**config.mk**
```make
export PLATFORM = asap7
export DESIGN_NAME = kairo_reg_dbgctl
export DESIGN_NICKNAME = d
export VERILOG_FILES = /design/src/rtl/kairo_reg_dbgctl.sv
export SDC_FILE = /design/constraint.sdc
export NUM_CORES = 1
export LEC_CHECK = 0
export ABC_AREA = 1
export BUFFER_PORTS_ARGS = -buffer_cell BUFx2_ASAP7_75t_R
export CAP_MARGIN = 15
export CELL_PAD_IN_SITES_DETAIL_PLACEMENT = 1
export CELL_PAD_IN_SITES_GLOBAL_PLACEMENT = 2
export CORE_AREA = 2.5 2.5 16.9 17.1
export CORNER = BC
export DETAILED_ROUTE_END_ITERATION = 10
export DIE_AREA = 0 0 19.4 19.6
export PLACE_DENSITY = 0.87
export SLEW_MARGIN = 20
export SYNTH_ARGS = -nofsm -noshare
export SYNTH_HDL_FRONTEND = slang
export SYNTH_SLANG_ARGS = --single-unit
```
**constraint.sdc**
```tcl
# times in ps, capacitances in fF
create_clock -name clk -period 428 [get_ports clk]
set_input_delay 42.8 -clock clk [delete_from_list [all_inputs] [get_ports clk]]
set_output_delay 42.8 -clock clk [all_outputs]
set_load 1 [all_outputs]
```
**src/rtl/kairo_reg_dbgctl.sv**
```systemverilog
// kairo_reg_dbgctl: debug-side controller for the kairo register file access port.
// Takes one read/write request at a time from the debug bus, halts the core,
// runs the AR_* access sequence (1-cycle registered read latency), returns data
// with a one-cycle ACK, then releases the halt.
//
// Configuration macro: KAIRO_DBG_STICKY_HALT_EN
//   defined   : core halt is kept after DONE until dbg_resume is seen in IDLE
//   undefined : halt released in DONE, dbg_resume ignored
//
// Ports:
//   clk, rst_n      clock, async active-low reset
//   dbg_req         request level, held until dbg_ack
//   dbg_wr          1 = write, 0 = read (valid with dbg_req)
//   dbg_addr        register index
//   dbg_wdata       write data
//   dbg_resume      release sticky halt
//   dbg_ack         one-cycle completion pulse
//   dbg_err         valid with dbg_ack: halt timeout, no access performed
//   dbg_rdata       read data, held until the next ack
//   core_halt_req   ask the core to drain and stop issuing writes
//   core_halted     core drained, no register write in flight
//   ar_en, ar_wr    access port enable / write
//   ar_ad, ar_di    access address / write data
//   ar_do           access read data (valid one cycle after ar_en)
module kairo_reg_dbgctl #(
   parameter int unsigned HALT_TIMEOUT = 255
) (
   input  logic        clk,
   input  logic        rst_n,
   input  logic        dbg_req,
   input  logic        dbg_wr,
   input  logic [4:0]  dbg_addr,
   input  logic [31:0] dbg_wdata,
   input  logic        dbg_resume,
   output logic        dbg_ack,
   output logic        dbg_err,
   output logic [31:0] dbg_rdata,
   output logic        core_halt_req,
   input  logic        core_halted,
   output logic        ar_en,
   output logic        ar_wr,
   output logic [4:0]  ar_ad,
   output logic [31:0] ar_di,
   input  logic [31:0] ar_do
);

   localparam int unsigned AW = 5;
   localparam int unsigned DW = 32;
   localparam int unsigned CW = (HALT_TIMEOUT > 0) ? $clog2(HALT_TIMEOUT + 1) : 1;

`ifdef KAIRO_DBG_STICKY_HALT_EN
   localparam bit STICKY = 1'b1;
`else
   localparam bit STICKY = 1'b0;
`endif

   typedef enum logic [2:0] {
      S_IDLE   = 3'd0,
      S_HALT   = 3'd1,
      S_ACCESS = 3'd2,
      S_RDWAIT = 3'd3,
      S_DONE   = 3'd4
   } state_t;

   state_t          state_q, state_d;
   logic [CW-1:0]   cnt_q, cnt_d, cnt_inc;
   logic            wr_q, wr_d;
   logic [AW-1:0]   addr_q, addr_d;
   logic [DW-1:0]   wdata_q, wdata_d;
   logic            hold_q, hold_d;

   logic            ack_d, err_d, halt_req_d, en_d, arwr_d;
   logic [AW-1:0]   ad_d;
   logic [DW-1:0]   di_d, rdata_d;
   logic            addr_nz_c;

   // Register 0 is never touched on the access port.
   assign addr_nz_c = |addr_q;

   // State, latched request, and registered outputs.
   always_ff @(posedge clk or negedge rst_n) begin
      if (!rst_n) begin
         state_q       <= S_IDLE;
         cnt_q         <= '0;
         wr_q          <= 1'b0;
         addr_q        <= '0;
         wdata_q       <= '0;
         hold_q        <= 1'b0;
         dbg_ack       <= 1'b0;
         dbg_err       <= 1'b0;
         dbg_rdata     <= '0;
         core_halt_req <= 1'b0;
         ar_en         <= 1'b0;
         ar_wr         <= 1'b0;
         ar_ad         <= '0;
         ar_di         <= '0;
      end else begin
         state_q       <= state_d;
         cnt_q         <= cnt_d;
         wr_q          <= wr_d;
         addr_q        <= addr_d;
         wdata_q       <= wdata_d;
         hold_q        <= hold_d;
         dbg_ack       <= ack_d;
         dbg_err       <= err_d;
         dbg_rdata     <= rdata_d;
         core_halt_req <= halt_req_d;
         ar_en         <= en_d;
         ar_wr         <= arwr_d;
         ar_ad         <= ad_d;
         ar_di         <= di_d;
      end
   end

   // Next state; output values are those of the state being entered.
   always_comb begin
      state_d    = state_q;
      cnt_d      = cnt_q;
      wr_d       = wr_q;
      addr_d     = addr_q;
      wdata_d    = wdata_q;
      hold_d     = hold_q;
      ack_d      = 1'b0;
      err_d      = 1'b0;
      halt_req_d = hold_q;
      en_d       = 1'b0;
      arwr_d     = 1'b0;
      ad_d       = '0;
      di_d       = '0;
      rdata_d    = dbg_rdata;
      cnt_inc    = cnt_q + CW'(1);

      case (state_q)
         S_IDLE: begin
            if (dbg_req) begin
               wr_d       = dbg_wr;
               addr_d     = dbg_addr;
               wdata_d    = dbg_wdata;
               cnt_d      = '0;
               halt_req_d = 1'b1;
               state_d    = S_HALT;
            end else if (STICKY && dbg_resume) begin
               hold_d     = 1'b0;
               halt_req_d = 1'b0;
            end
         end

         S_HALT: begin
            halt_req_d = 1'b1;
            cnt_d      = cnt_inc;
            if (core_halted) begin
               state_d = S_ACCESS;
               cnt_d   = '0;
               en_d    = addr_nz_c;
               arwr_d  = addr_nz_c && wr_q;
               ad_d    = addr_nz_c ? addr_q : '0;
               di_d    = (addr_nz_c && wr_q) ? wdata_q : '0;
            end else if ((HALT_TIMEOUT != 0) && (cnt_inc == CW'(HALT_TIMEOUT))) begin
               // Core never drained: give up without touching the register file.
               state_d    = S_DONE;
               cnt_d      = '0;
               ack_d      = 1'b1;
               err_d      = 1'b1;
               hold_d     = 1'b0;
               halt_req_d = 1'b0;
            end
         end

         S_ACCESS: begin
            if (wr_q) begin
               state_d    = S_DONE;
               ack_d      = 1'b1;
               hold_d     = STICKY;
               halt_req_d = STICKY;
            end else begin
               // Keep the read address up while the registered read returns.
               state_d    = S_RDWAIT;
               halt_req_d = 1'b1;
               en_d       = addr_nz_c;
               ad_d       = addr_nz_c ? addr_q : '0;
            end
         end

         S_RDWAIT: begin
            state_d    = S_DONE;
            ack_d      = 1'b1;
            rdata_d    = addr_nz_c ? ar_do : '0;
            hold_d     = STICKY;
            halt_req_d = STICKY;
         end

         S_DONE: begin
            state_d = S_IDLE;
         end

         default: begin
            state_d = S_IDLE;
         end
      endcase
   end

endmodule

```
==> results of run 1 <==
cell usage in the layout, fill, tap and decap left out, types with 2 or more instances in the layout:
cell type / synthesis / final
XOR2x2: 2 / 2
AOI21x1: 9 / 9
NAND2x1: 49 / 49
BUFx12: 0 / 3
OAI21x1: 5 / 5
BUFx10: 0 / 16
AND3x1: 42 / 41
INVx3: 1 / 3
BUFx3: 6 / 4
TIEHIx1: 1 / 123
INVx1: 122 / 122
INVx5: 0 / 2
BUFx2: 15 / 182
DFFASRHQNx1: 123 / 123
BUFx6f: 2 / 2
NOR2x1: 13 / 13
AO21x1: 40 / 40
OAI22x1: 32 / 32
AND2x2: 43 / 43
AND3x2: 1 / 2
XNOR2x2: 4 / 4
INVx2: 3 / 3
INVx4: 0 / 4
cells by family (layout without fill, tap and decap cells):
logic type / Yosys count / count (layout)
buf+inv: 152 / 343
simple gates: 151 / 151
flops: 123 / 123
compound gates: 89 / 89
xor+xnor: 6 / 6
other cells: 1 / 123
state kept, by name, summed over array words and instances (netlist names):
| signal | cells |
|---|---|
| ar_di | 32 |
| wr_q | 1 |
| dbg_rdata | 32 |
| addr_q | 5 |
| ar_wr | 1 |
| dbg_ack | 1 |
| state_q | 3 |
| cnt_q | 8 |
| core_halt_req | 1 |
| wdata_q | 32 |
| ar_ad | 5 |
| dbg_err | 1 |
| ar_en | 1 |
metal layers:
| metal | up-vias | GRT usage |
|---|---|---|
| M1 | 2073 | - |
| M2 | 3019 | 0.1258 |
| M3 | 290 | 0.1148 |
| M4 | 99 | 0.02910 |
| M5 | 0 | 0.03403 |
| M6 | 0 | 0 |
| M7 | - | 0 |
worst min-delay path by stage:
stage                                            to  cells past startpoint  slack, ps                       from
after floorplan               addr_q[0]$_DFFE_PN0P_                      0         26                      rst_n
after global placement    dbg_rdata[31]$_DFFE_PN0P_                      1         39  dbg_rdata[31]$_DFFE_PN0P_
after detailed placement  dbg_rdata[23]$_DFFE_PN0P_                      1         39  dbg_rdata[23]$_DFFE_PN0P_
after CTS                   wdata_q[29]$_DFFE_PN0P_                      3          1              dbg_wdata[29]
after global routing        wdata_q[25]$_DFFE_PN0P_                      3       0.06              dbg_wdata[25]
final                           ar_di[12]$_DFF_PN0_                      2          2                      rst_n
through the flow:
stage                     setup slack, ps  instances    util  total power [uW]
final                               165.9        941  0.5089              1800
after global routing                161.2        941  0.5089              1873
after CTS                           182.1        939  0.5082              1814
after detailed placement            156.1        876  0.4719              1329
after global placement              156.6        876  0.4719              1317
after floorplan                     254.6        644       -              1171
power by group through the flow:
| stage | Sequential [uW] | Combinational, uW | Clock, uW |
|---|---|---|---|
| after global placement | 669 | 648 | 0 |
| after CTS | 665 | 667 | 483 |
| after global routing | 672 | 703 | 497 |
| final | 664 | 661 | 476 |
| after detailed placement | 672 | 656 | 0 |
| after floorplan | 662 | 509 | 0 |
layout make-up:
type                       count  area, um^2  share of cell area
inverter                     126       5.584             0.05359
tap                          106       3.091             0.02966
sequential                   123       46.63              0.4475
multi-input combinational    246       24.67              0.2367
tie                          123       5.380             0.05163
clock buffer                  22       4.316             0.04142
clock inverter                 8      0.6998            0.006716
timing repair buffer         187       13.84              0.1328
timing repair:
item / in CTS / in global routing
hold buffers: 33 / 2
setup buffers: 0 / 0
endpoints found under the setup margin: 0 / 0
endpoints found under the hold margin: 34 / 2
critical path, delay by kind of cell (launching register included):
kind | cells | cell delay [ps]
buffers and inverters | 2 | 52
flip-flops | 1 | 53
AO/OA/AOI/OAI | 1 | 13
AND/OR/NAND/NOR | 2 | 92
==> results.sh, run 1 <==
export IMPL_synth_common_cells="DFFASRHQNx1 (123), INVx1 (122), NAND2x1 (49)"
export IMPL_path_class="reg2reg"
export IMPL_maxCapViolations=0
export IMPL_wl_m3_um=878
export IMPL_num_rows=53
export IMPL_syn_area_um2=79.17
export IMPL_switchingPower_uw=635.4
export IMPL_hold_viol=0
export IMPL_p_clk_frac=0.264
export IMPL_num_io_pins=149
export IMPL_rr_worst_depth=5
export IMPL_numPortBuffers=147
export IMPL_synthAdderAreaFrac=0
export IMPL_comb_power_share=0.367
export IMPL_fin_tns_setup_ps=0
export IMPL_cts_buffers=17
export IMPL_drive_gt1_frac=0.3293
export IMPL_required_ps=472
export IMPL_cts_resized=0
export IMPL_antenna_diode_count=0
export IMPL_wirelength_m2_um=705
export IMPL_fin_area_um2=104.2
export IMPL_crit_path_end="dbg_rdata[0]$_DFFE_PN0P_"
export IMPL_final_setup_skew_ps=5.242
export IMPL_ant_nets=0
export IMPL_die_x_um=19.40
export IMPL_clockBufferDepth=2
export IMPL_crit_path_start_kind="flip-flop"
export IMPL_routed_wl_um=1913
export IMPL_vias_per_cell=5.825
export IMPL_finalSetupViolCount=0
export IMPL_vdd_drop_max_mv=3.833
export IMPL_vias=5481
export IMPL_yosysTopAreaCell="DFFASRHQNx1"
export IMPL_rrSetupSlack_ps=166
export IMPL_whs_ps=1.963
export IMPL_p_sw_frac=0.3529
export IMPL_finalCritPeriodShare=0.6124
export IMPL_r2r_end="dbg_rdata[0]$_DFFE_PN0P_"
export IMPL_hold_path_class="in2async"
export IMPL_run_status="completed"
export IMPL_cp_max_fo=37
export IMPL_finalMaxSlewViolations=0
export IMPL_cts_max_level=4
export IMPL_synthSimpleGateAreaFrac=0.1689
export IMPL_critical_path_arrival_ps=306
export IMPL_clk_pin_slew_ps=11
export IMPL_fmax_mhz=3815
export IMPL_syn_avg_cell_area_um2=0.1517
export IMPL_start_util=0.3866
export IMPL_synth_compound_area_frac=0.1304
export IMPL_critPathMaxStageDelay_ps=77
export IMPL_hpwl_um=1378
export IMPL_ys_ff_latch=123
export IMPL_powerDensity_nw_per_um2=17280
export IMPL_yosysMostFrequentCell="DFFASRHQNx1"
export IMPL_dieArea_um2=380.2
export IMPL_critPathSlowestCell="AND3x2"
export IMPL_gp_congestion=0.5261
export IMPL_worstMarginPinSlew_ps=201.1
export IMPL_top_layer="M5"
export IMPL_area_growth_pct=31.62
export IMPL_fin_crit_ps=262.1
export IMPL_overflow=0
export IMPL_end_kind="flip-flop"
export IMPL_grt_use_total=0.06156
export IMPL_grt_pass1_vias=5527
export IMPL_power_frac_seq=0.369
export IMPL_rsz0062_at_grt="false"
export IMPL_fp_dieH_um=19.60
export IMPL_post_route_drc_count=0
export IMPL_grt_start_max_net_pins=69
export IMPL_nets=899
export IMPL_leakagePower_uw=0.04605
export IMPL_relSlewSlack=0.3715
export IMPL_core_area_um2=204.8
export IMPL_first_pass_iters=4
export IMPL_drt_iter0_drc=95
export IMPL_nFillCells=1413
export IMPL_cp_cell_sequence="INVx3, AND3x2, BUFx6f, NAND2x1, OAI22x1"
export IMPL_wl_per_cell_um=2.033
export IMPL_cp_startpoint="state_q[0]$_DFFE_PN0P_"
export IMPL_synth_xor_xnor_area_share=0.01215
export IMPL_worstReg2RegStart="state_q[0]$_DFFE_PN0P_"
export IMPL_clkLatencyLatePin_ps=62
export IMPL_synth_flop_cell="DFFASRHQNx1"
export IMPL_ys_types=26
export IMPL_grt_pass1_wl_um=2991
export IMPL_ys_top_cells_by_area="DFFASRHQNx1 (59%), INVx1 (6.7%), OAI22x1 (5.9%), NAND2x1 (5.4%), AND2x2 (4.8%)"
export IMPL_cts_root_buf="BUFx4"
export IMPL_placed_area_um2=96.64
export IMPL_cts_sinks=123
export IMPL_ys_seq_area_frac=0.5890
export IMPL_intPower_uw=1165
export IMPL_synth_async_reset_ratio=1.000
export IMPL_wl_m4_um=175
export IMPL_synth_comb_area_leader="simple AND/OR/NAND/NOR gates"
export IMPL_cts_tree="done"
export IMPL_synth_top_cell_area_share=0.5890
export IMPL_synthCells=522
export IMPL_yosysWarnings=1
Note: power is estimated with default switching activity, not from simulation.
==> run 2: changes to the inputs <==
--- a/config.mk
+++ b/config.mk
@@ -10,11 +10,11 @@
 export CAP_MARGIN = 15
 export CELL_PAD_IN_SITES_DETAIL_PLACEMENT = 1
 export CELL_PAD_IN_SITES_GLOBAL_PLACEMENT = 2
-export CORE_AREA = 2.5 2.5 16.9 17.1
+export CORE_AREA = 2.5 2.5 18.4 18.6
 export CORNER = BC
 export DETAILED_ROUTE_END_ITERATION = 10
-export DIE_AREA = 0 0 19.4 19.6
-export PLACE_DENSITY = 0.87
+export DIE_AREA = 0 0 20.9 21.1
+export PLACE_DENSITY = 0.77
 export SLEW_MARGIN = 20
 export SYNTH_ARGS = -nofsm -noshare
 export SYNTH_HDL_FRONTEND = slang
==> constraint.sdc (replaced) <==
# times in ps, capacitances in fF
create_clock -name clk -period 210 [get_ports clk]
set_input_delay 21 -clock clk [delete_from_list [all_inputs] [get_ports clk]]
set_output_delay 21 -clock clk [all_outputs]
set_load 1 [all_outputs]
==> run 2 against run 1 <==
Compared with the run above: clock-buffer cell count decreased by 4; global-route usage decreased by 0.25 points; sequential share of layout area decreased by 4.8 points; worst hold slack got worse by 1.4 ps; combinational power increased by 120%; maximum frequency increased by 39%; largest cell class unchanged.
==> results.sh, run 2 (synthesis gave the netlist of run 1 again) <==
export IMPL_run_status="completed"
export IMPL_maxCapViolations=0
export IMPL_clkLatencyLatePin_ps=62
export IMPL_fp_dieH_um=21.10
export IMPL_area_growth_pct=47.33
export IMPL_drive_gt1_frac=0.4361
export IMPL_layout_common_cells="BUFx2 (326), DFFASRHQNx1 (123), TIEHIx1 (123)"
export IMPL_numPortBuffers=147
export IMPL_wl_per_cell_um=1.955
export IMPL_mostFrequentLayoutCell="BUFx2"
export IMPL_required_ps=254
export IMPL_cts_setup_buffers=0
export IMPL_worstMarginPinSlew_ps=131.2
export IMPL_nets=1055
export IMPL_critPathSlowestCell="DFFASRHQNx1"
export IMPL_ant_nets=0
export IMPL_dp_cells=898
export IMPL_cts_buffers=17
export IMPL_finalCritPeriodShare=0.8996
export IMPL_rrSetupSlack_ps=21
export IMPL_wl_m3_um=1030
export IMPL_path_delay_family="buffers and inverters"
export IMPL_wirelength_m2_um=824
export IMPL_fin_crit_ps=188.9
export IMPL_post_route_drc_count=0
export IMPL_core_area_um2=247.8
export IMPL_cp_cell_sequence="INVx3, AND3x2, BUFx6f, NAND2x1, BUFx2, OAI22x1"
export IMPL_die_x_um=20.90
export IMPL_critPathBufInv=3
export IMPL_hpwl_um=1510
export IMPL_vias_per_cell=5.622
export IMPL_first_pass_iters=3
export IMPL_final_setup_skew_ps=4.387
export IMPL_antenna_diode_count=0
export IMPL_powerDensity_nw_per_um2=32150
export IMPL_num_rows=58
export IMPL_cts_resized=0
export IMPL_clockBufferDepth=2
export IMPL_num_io_pins=149
export IMPL_cts_max_level=4
export IMPL_gp_congestion=0.5277
export IMPL_top_regs="ar_di x32, dbg_rdata x32, wdata_q x32"
export IMPL_drt_iter0_drc=112
export IMPL_hold_viol=0
export IMPL_fin_tns_setup_ps=0
export IMPL_cp_max_fo=24
export IMPL_crit_path_start_kind="flip-flop"
export IMPL_grt_start_max_net_pins=40
export IMPL_cts_tree="done"
export IMPL_final_cells=1109
export IMPL_leakagePower_uw=0.05534
export IMPL_critPathMaxStageDelay_ps=54
export IMPL_rsz0062_at_grt="false"
export IMPL_end_kind="flip-flop"
export IMPL_hold_path_class="in2async"
export IMPL_fin_util=0.4708
export IMPL_wl_m4_um=186
export IMPL_cp_startpoint="state_q[0]$_DFFE_PN0P_"
export IMPL_dieArea_um2=441.0
export IMPL_cts_sinks=123
export IMPL_relSlewSlack=0.5899
export IMPL_routed_wl_um=2168
export IMPL_vias=6235
export IMPL_grt_pass1_wl_um=3341
export IMPL_overflow=0
export IMPL_grt_pass1_vias=6322
export IMPL_fin_area_um2=116.6
export IMPL_vdd_drop_max_mv=10.59
export IMPL_clk_pin_slew_ps=12
export IMPL_cts_root_buf="BUFx4"
export IMPL_path_class="reg2reg"
export IMPL_finalSetupViolCount=0
export IMPL_finalMaxSlewViolations=0
export IMPL_worstReg2RegStart="state_q[0]$_DFFE_PN0P_"
export IMPL_start_util=0.3195
export IMPL_placed_area_um2=98.39
export IMPL_grt_use_total=0.05904
export IMPL_fmax_mhz=5293
export IMPL_critical_path_arrival_ps=233
run 2: power by group:
part           internal (uW)  switching, uW
Combinational            676            793
Sequential              1190            168
Clock                    502            424
Total                   2360           1390
run 2: layout make-up:
cell class | instances | area (um^2)
Clock buffer | 18 | 3.441
Inverter | 126 | 5.584
Multi-Input combinational cell | 246 | 24.67
Sequential cell | 123 | 46.63
Fill cell | 1696 | 131.1
Timing Repair Buffer | 343 | 25.79
Tie cell | 123 | 5.380
Clock inverter | 14 | 1.764
Tap cell | 116 | 3.383
run 2: timing repair:
action | in CTS | in global routing
endpoints found under the hold margin | 111 | 0
hold buffers | 179 | 0
setup endpoints to repair | 0 | 0
run 2: path summary, 6_finish.rpt:
| kind | endpoint | depth (start not counted) |
|---|---|---|
| setup / recovery | dbg_rdata[12]$_DFFE_PN0P_ | 6 |
| hold / removal | cnt_q[2]$_DFFE_PN0P_ | 4 |
| setup reg to reg | dbg_rdata[12]$_DFFE_PN0P_ | 6 |
| hold reg to reg | dbg_rdata[3]$_DFFE_PN0P_ | 1 |
| max in group asynchronous | wdata_q[11]$_DFFE_PN0P_ | 4 |
| min in group clk | core_halt_req$_DFF_PN0_ | 5 |
run 2: stage by stage:
stage	hold WS, ps	setup WS [ps]	total power (uW)
6_report	0.5572	21.08	3750
5_1_grt	0.9083	14.44	3895
4_1_cts	0.08779	23.32	3778
3_5_place_dp	36.10	28.75	2749
3_3_place_gp	35.63	31.70	2726
2_1_floorplan	4.097	36.59	2386
run 2: per-layer routing:
layer,GRT usage,vias up
M1,-,2387
M4,0.02199,98
M5,0.02616,2
M3,0.1174,309
M2,0.1235,3439
M7,0,-
M6,0,0
run 2: worst reg2reg max path: cells and delay by family (launching register included):
family / cells / stage delay, ps
buffers and inverters: 3 / 61
AOI/OAI and AO/OA: 1 / 9
and+or+nand+nor: 2 / 50
DFF: 1 / 54
==> run 3: changes to the inputs <==
--- a/config.mk
+++ b/config.mk
@@ -5,15 +5,15 @@
 export SDC_FILE = /design/constraint.sdc
 export NUM_CORES = 1
 export LEC_CHECK = 0
-export ABC_AREA = 1
+export ABC_AREA = 0
 export BUFFER_PORTS_ARGS = -buffer_cell BUFx2_ASAP7_75t_R
 export CAP_MARGIN = 15
 export CELL_PAD_IN_SITES_DETAIL_PLACEMENT = 1
 export CELL_PAD_IN_SITES_GLOBAL_PLACEMENT = 2
-export CORE_AREA = 2.5 2.5 18.4 18.6
+export CORE_AREA = 2.5 2.5 17.9 18.1
 export CORNER = BC
 export DETAILED_ROUTE_END_ITERATION = 10
-export DIE_AREA = 0 0 20.9 21.1
+export DIE_AREA = 0 0 20.4 20.6
 export PLACE_DENSITY = 0.77
 export SLEW_MARGIN = 20
 export SYNTH_ARGS = -nofsm -noshare
==> run 3 against run 2 <==
Compared with the run above: clock skew increased by 2.0 ps; worst hold slack improved by 3.4 ps; critical path type unchanged; critical endpoint is now wdata_q[2]$_DFFE_PN0P_; via count decreased by 5.6%; total power increased by 6.3%; cell area decreased by 4.0%.
==> results.sh, run 3 <==
export IMPL_run_status="completed"
export IMPL_post_route_drc_count=0
export IMPL_hold_depth=5
export IMPL_required_ps=269
export IMPL_drt_iter0_drc=102
export IMPL_hold_viol=0
export IMPL_wl_per_cell_um=1.888
export IMPL_start_util=0.3162
export IMPL_area_growth_pct=50.02
export IMPL_finalPower_uw=3985
export IMPL_cts_resized=0
export IMPL_powerDensity_nw_per_um2=35590
export IMPL_clkLatencyLatePin_ps=64
export IMPL_critPathSlowestCell="DFFASRHQNx1"
export IMPL_top_regs="ar_di x32, dbg_rdata x32, wdata_q x32"
export IMPL_nFillCells=1612
export IMPL_syn_avg_cell_area_um2=0.1568
export IMPL_fin_crit_ps=195.7
export IMPL_cts_root_buf="BUFx4"
export IMPL_final_setup_skew_ps=6.432
export IMPL_cts_buffers=17
export IMPL_ant_nets=0
export IMPL_critPathMaxStageDelay_ps=46
export IMPL_synth_common_cells="DFFASRHQNx1 (123), INVx1 (87), NOR2x1 (76)"
export IMPL_critical_path_arrival_ps=254
export IMPL_clk_pin_slew_ps=13
export IMPL_cts_max_level=4
export IMPL_ys_types=28
export IMPL_antenna_diode_count=0
export IMPL_mostFrequentLayoutCell="BUFx2"
export IMPL_cp_cell_sequence="BUFx3, AND4x2, BUFx3, NOR2x1, AO21x1, BUFx2"
export IMPL_relSlewSlack=0.5690
export IMPL_ys_ff_latch=123
export IMPL_grt_pass1_vias=5954
export IMPL_maxCapViolations=0
export IMPL_yosysWarnings=1
export IMPL_cts_sinks=123
export IMPL_layout_common_cells="BUFx2 (330), DFFASRHQNx1 (123), TIEHIx1 (123)"
export IMPL_cp_max_fo=30
export IMPL_cts_setup_buffers=0
export IMPL_nets=1012
export IMPL_finalMaxSlewViolations=0
export IMPL_overflow=0
export IMPL_vias=5888
export IMPL_ys_seq_area_frac=0.6249
export IMPL_syn_area_um2=74.62
export IMPL_hpwl_um=1420
export IMPL_worstMarginPinSlew_ps=137.9
export IMPL_num_rows=57
export IMPL_synthCells=476
export IMPL_grt_start_max_net_pins=42
export IMPL_num_io_pins=149
export IMPL_finalCritPeriodShare=0.9317
export IMPL_numPortBuffers=147
export IMPL_path_depth=6
export IMPL_hold_path_class="in2reg"
export IMPL_synth_top_cell_area_share=0.6249
export IMPL_ys_top_cells_by_area="DFFASRHQNx1 (62%), NOR2x1 (8.9%), AO21x1 (8.1%), INVx1 (5.1%), AND3x1 (4.5%)"
export IMPL_yosysMostFrequentCell="DFFASRHQNx1"
export IMPL_drive_gt1_frac=0.4253
export IMPL_gp_congestion=0.5209
export IMPL_rsz0062_at_grt="false"
export IMPL_fin_tns_setup_ps=0
export IMPL_ctsHoldBuffers=178
export IMPL_cts_tree="done"
export IMPL_crit_path_start_kind="flip-flop"
export IMPL_synth_async_reset_ratio=1.000
export IMPL_leakagePower_uw=0.05007
export IMPL_grt_pass1_wl_um=3106
export IMPL_clockBufferDepth=2
export IMPL_fmax_mhz=5111
export IMPL_vdd_drop_max_mv=8.376
export IMPL_crit_top_cell="BUFx3"
export IMPL_routed_wl_um=2009
export IMPL_dieArea_um2=420.2
export IMPL_rr_worst_depth=6
export IMPL_path_class="reg2reg"
export IMPL_die_x_um=20.40
export IMPL_first_pass_iters=4
export IMPL_finalSetupViolCount=0
export IMPL_core_area_um2=236.0
export IMPL_grt_use_total=0.05789
export IMPL_end_kind="flip-flop"
export IMPL_synth_flop_cell="DFFASRHQNx1"
export IMPL_path_delay_family="buffers and inverters"
export IMPL_yosysTopAreaCell="DFFASRHQNx1"
export IMPL_critPathBufInv=3
export IMPL_fp_dieH_um=20.60
export IMPL_vias_per_cell=5.534
run 3: worst paths after layout:
kind | start | to | slack, ps
hold / removal | ar_do[25] | dbg_rdata[25]$_DFFE_PN0P_ | 4
setup / recovery | state_q[1]$_DFFE_PN0P_ | wdata_q[2]$_DFFE_PN0P_ | 14
min in group asynchronous | rst_n | wdata_q[14]$_DFFE_PN0P_ | 9
max in group asynchronous | rst_n | cnt_q[7]$_DFFE_PN0P_ | 139
setup reg to reg | state_q[1]$_DFFE_PN0P_ | wdata_q[2]$_DFFE_PN0P_ | 14
hold reg to reg | wdata_q[24]$_DFFE_PN0P_ | ar_di[24]$_DFF_PN0_ | 38
run 3: tightest hold or removal path, stage by stage:
cell and delay, ps:
BUFx2 10, BUFx2 12, BUFx2 12, AND3x1 10, AO21x1 12
run 3: per-layer routing:
| layer | track usage | vias up | routed length [um] |
|---|---|---|---|
| M7 | 0 | - | 0 |
| M6 | 0 | 0 | 0 |
| M5 | 0.02762 | 0 | 143 |
| M4 | 0.02189 | 124 | 148 |
| M3 | 0.1245 | 272 | 1034 |
| M2 | 0.1074 | 3199 | 682 |
| M1 | - | 2293 | - |
run 3: area by class of cell:
class	instances	area, um^2	share of cell area
Sequential cell	123	46.63	0.4165
Timing Repair Buffer	347	25.78	0.2303
Multi-Input combinational cell	235	21.53	0.1924
Tie cell	123	5.380	0.04806
Inverter	90	3.980	0.03556
Clock buffer	19	3.835	0.03425
Tap cell	114	3.324	0.02970
Clock inverter	13	1.487	0.01328
run 3: cells by family (layout without fill, tap and decap cells):
group	count (synthesis)	count (layout)	share of synthesized area
AND/OR/NAND/NOR	149	149	0.1800
other	1	123	0.0005862
AO/OA/AOI/OAI	86	86	0.1084
flip-flops	123	123	0.6249
buffers and inverters	117	469	0.08617
run 3: stage by stage:
step / util / area, um^2 / worst slack (ps) / instances / hold slack (ps)
after floorplan: - / 79.96 / 35.15 / 598 / 4.097
after CTS: 0.4724 / 111.5 / 18.00 / 1058 / -19.59
final: 0.4743 / 111.9 / 14.34 / 1064 / 3.954
after global routing: 0.4743 / 111.9 / 8.783 / 1064 / 0.9322
after detailed placement: 0.3949 / 93.21 / 21.30 / 848 / 35.13
after global placement: 0.3949 / 93.21 / 23.79 / 848 / 33.96
run 3: power by group:
part | leakage, uW | internal (uW) | total (uW) | switching (uW)
sequential | 0.0134 | 1220 | 1410 | 196
clock | 0.00466 | 558 | 982 | 424
combinational | 0.0320 | 822 | 1590 | 769
total | 0.0501 | 2600 | 3980 | 1390
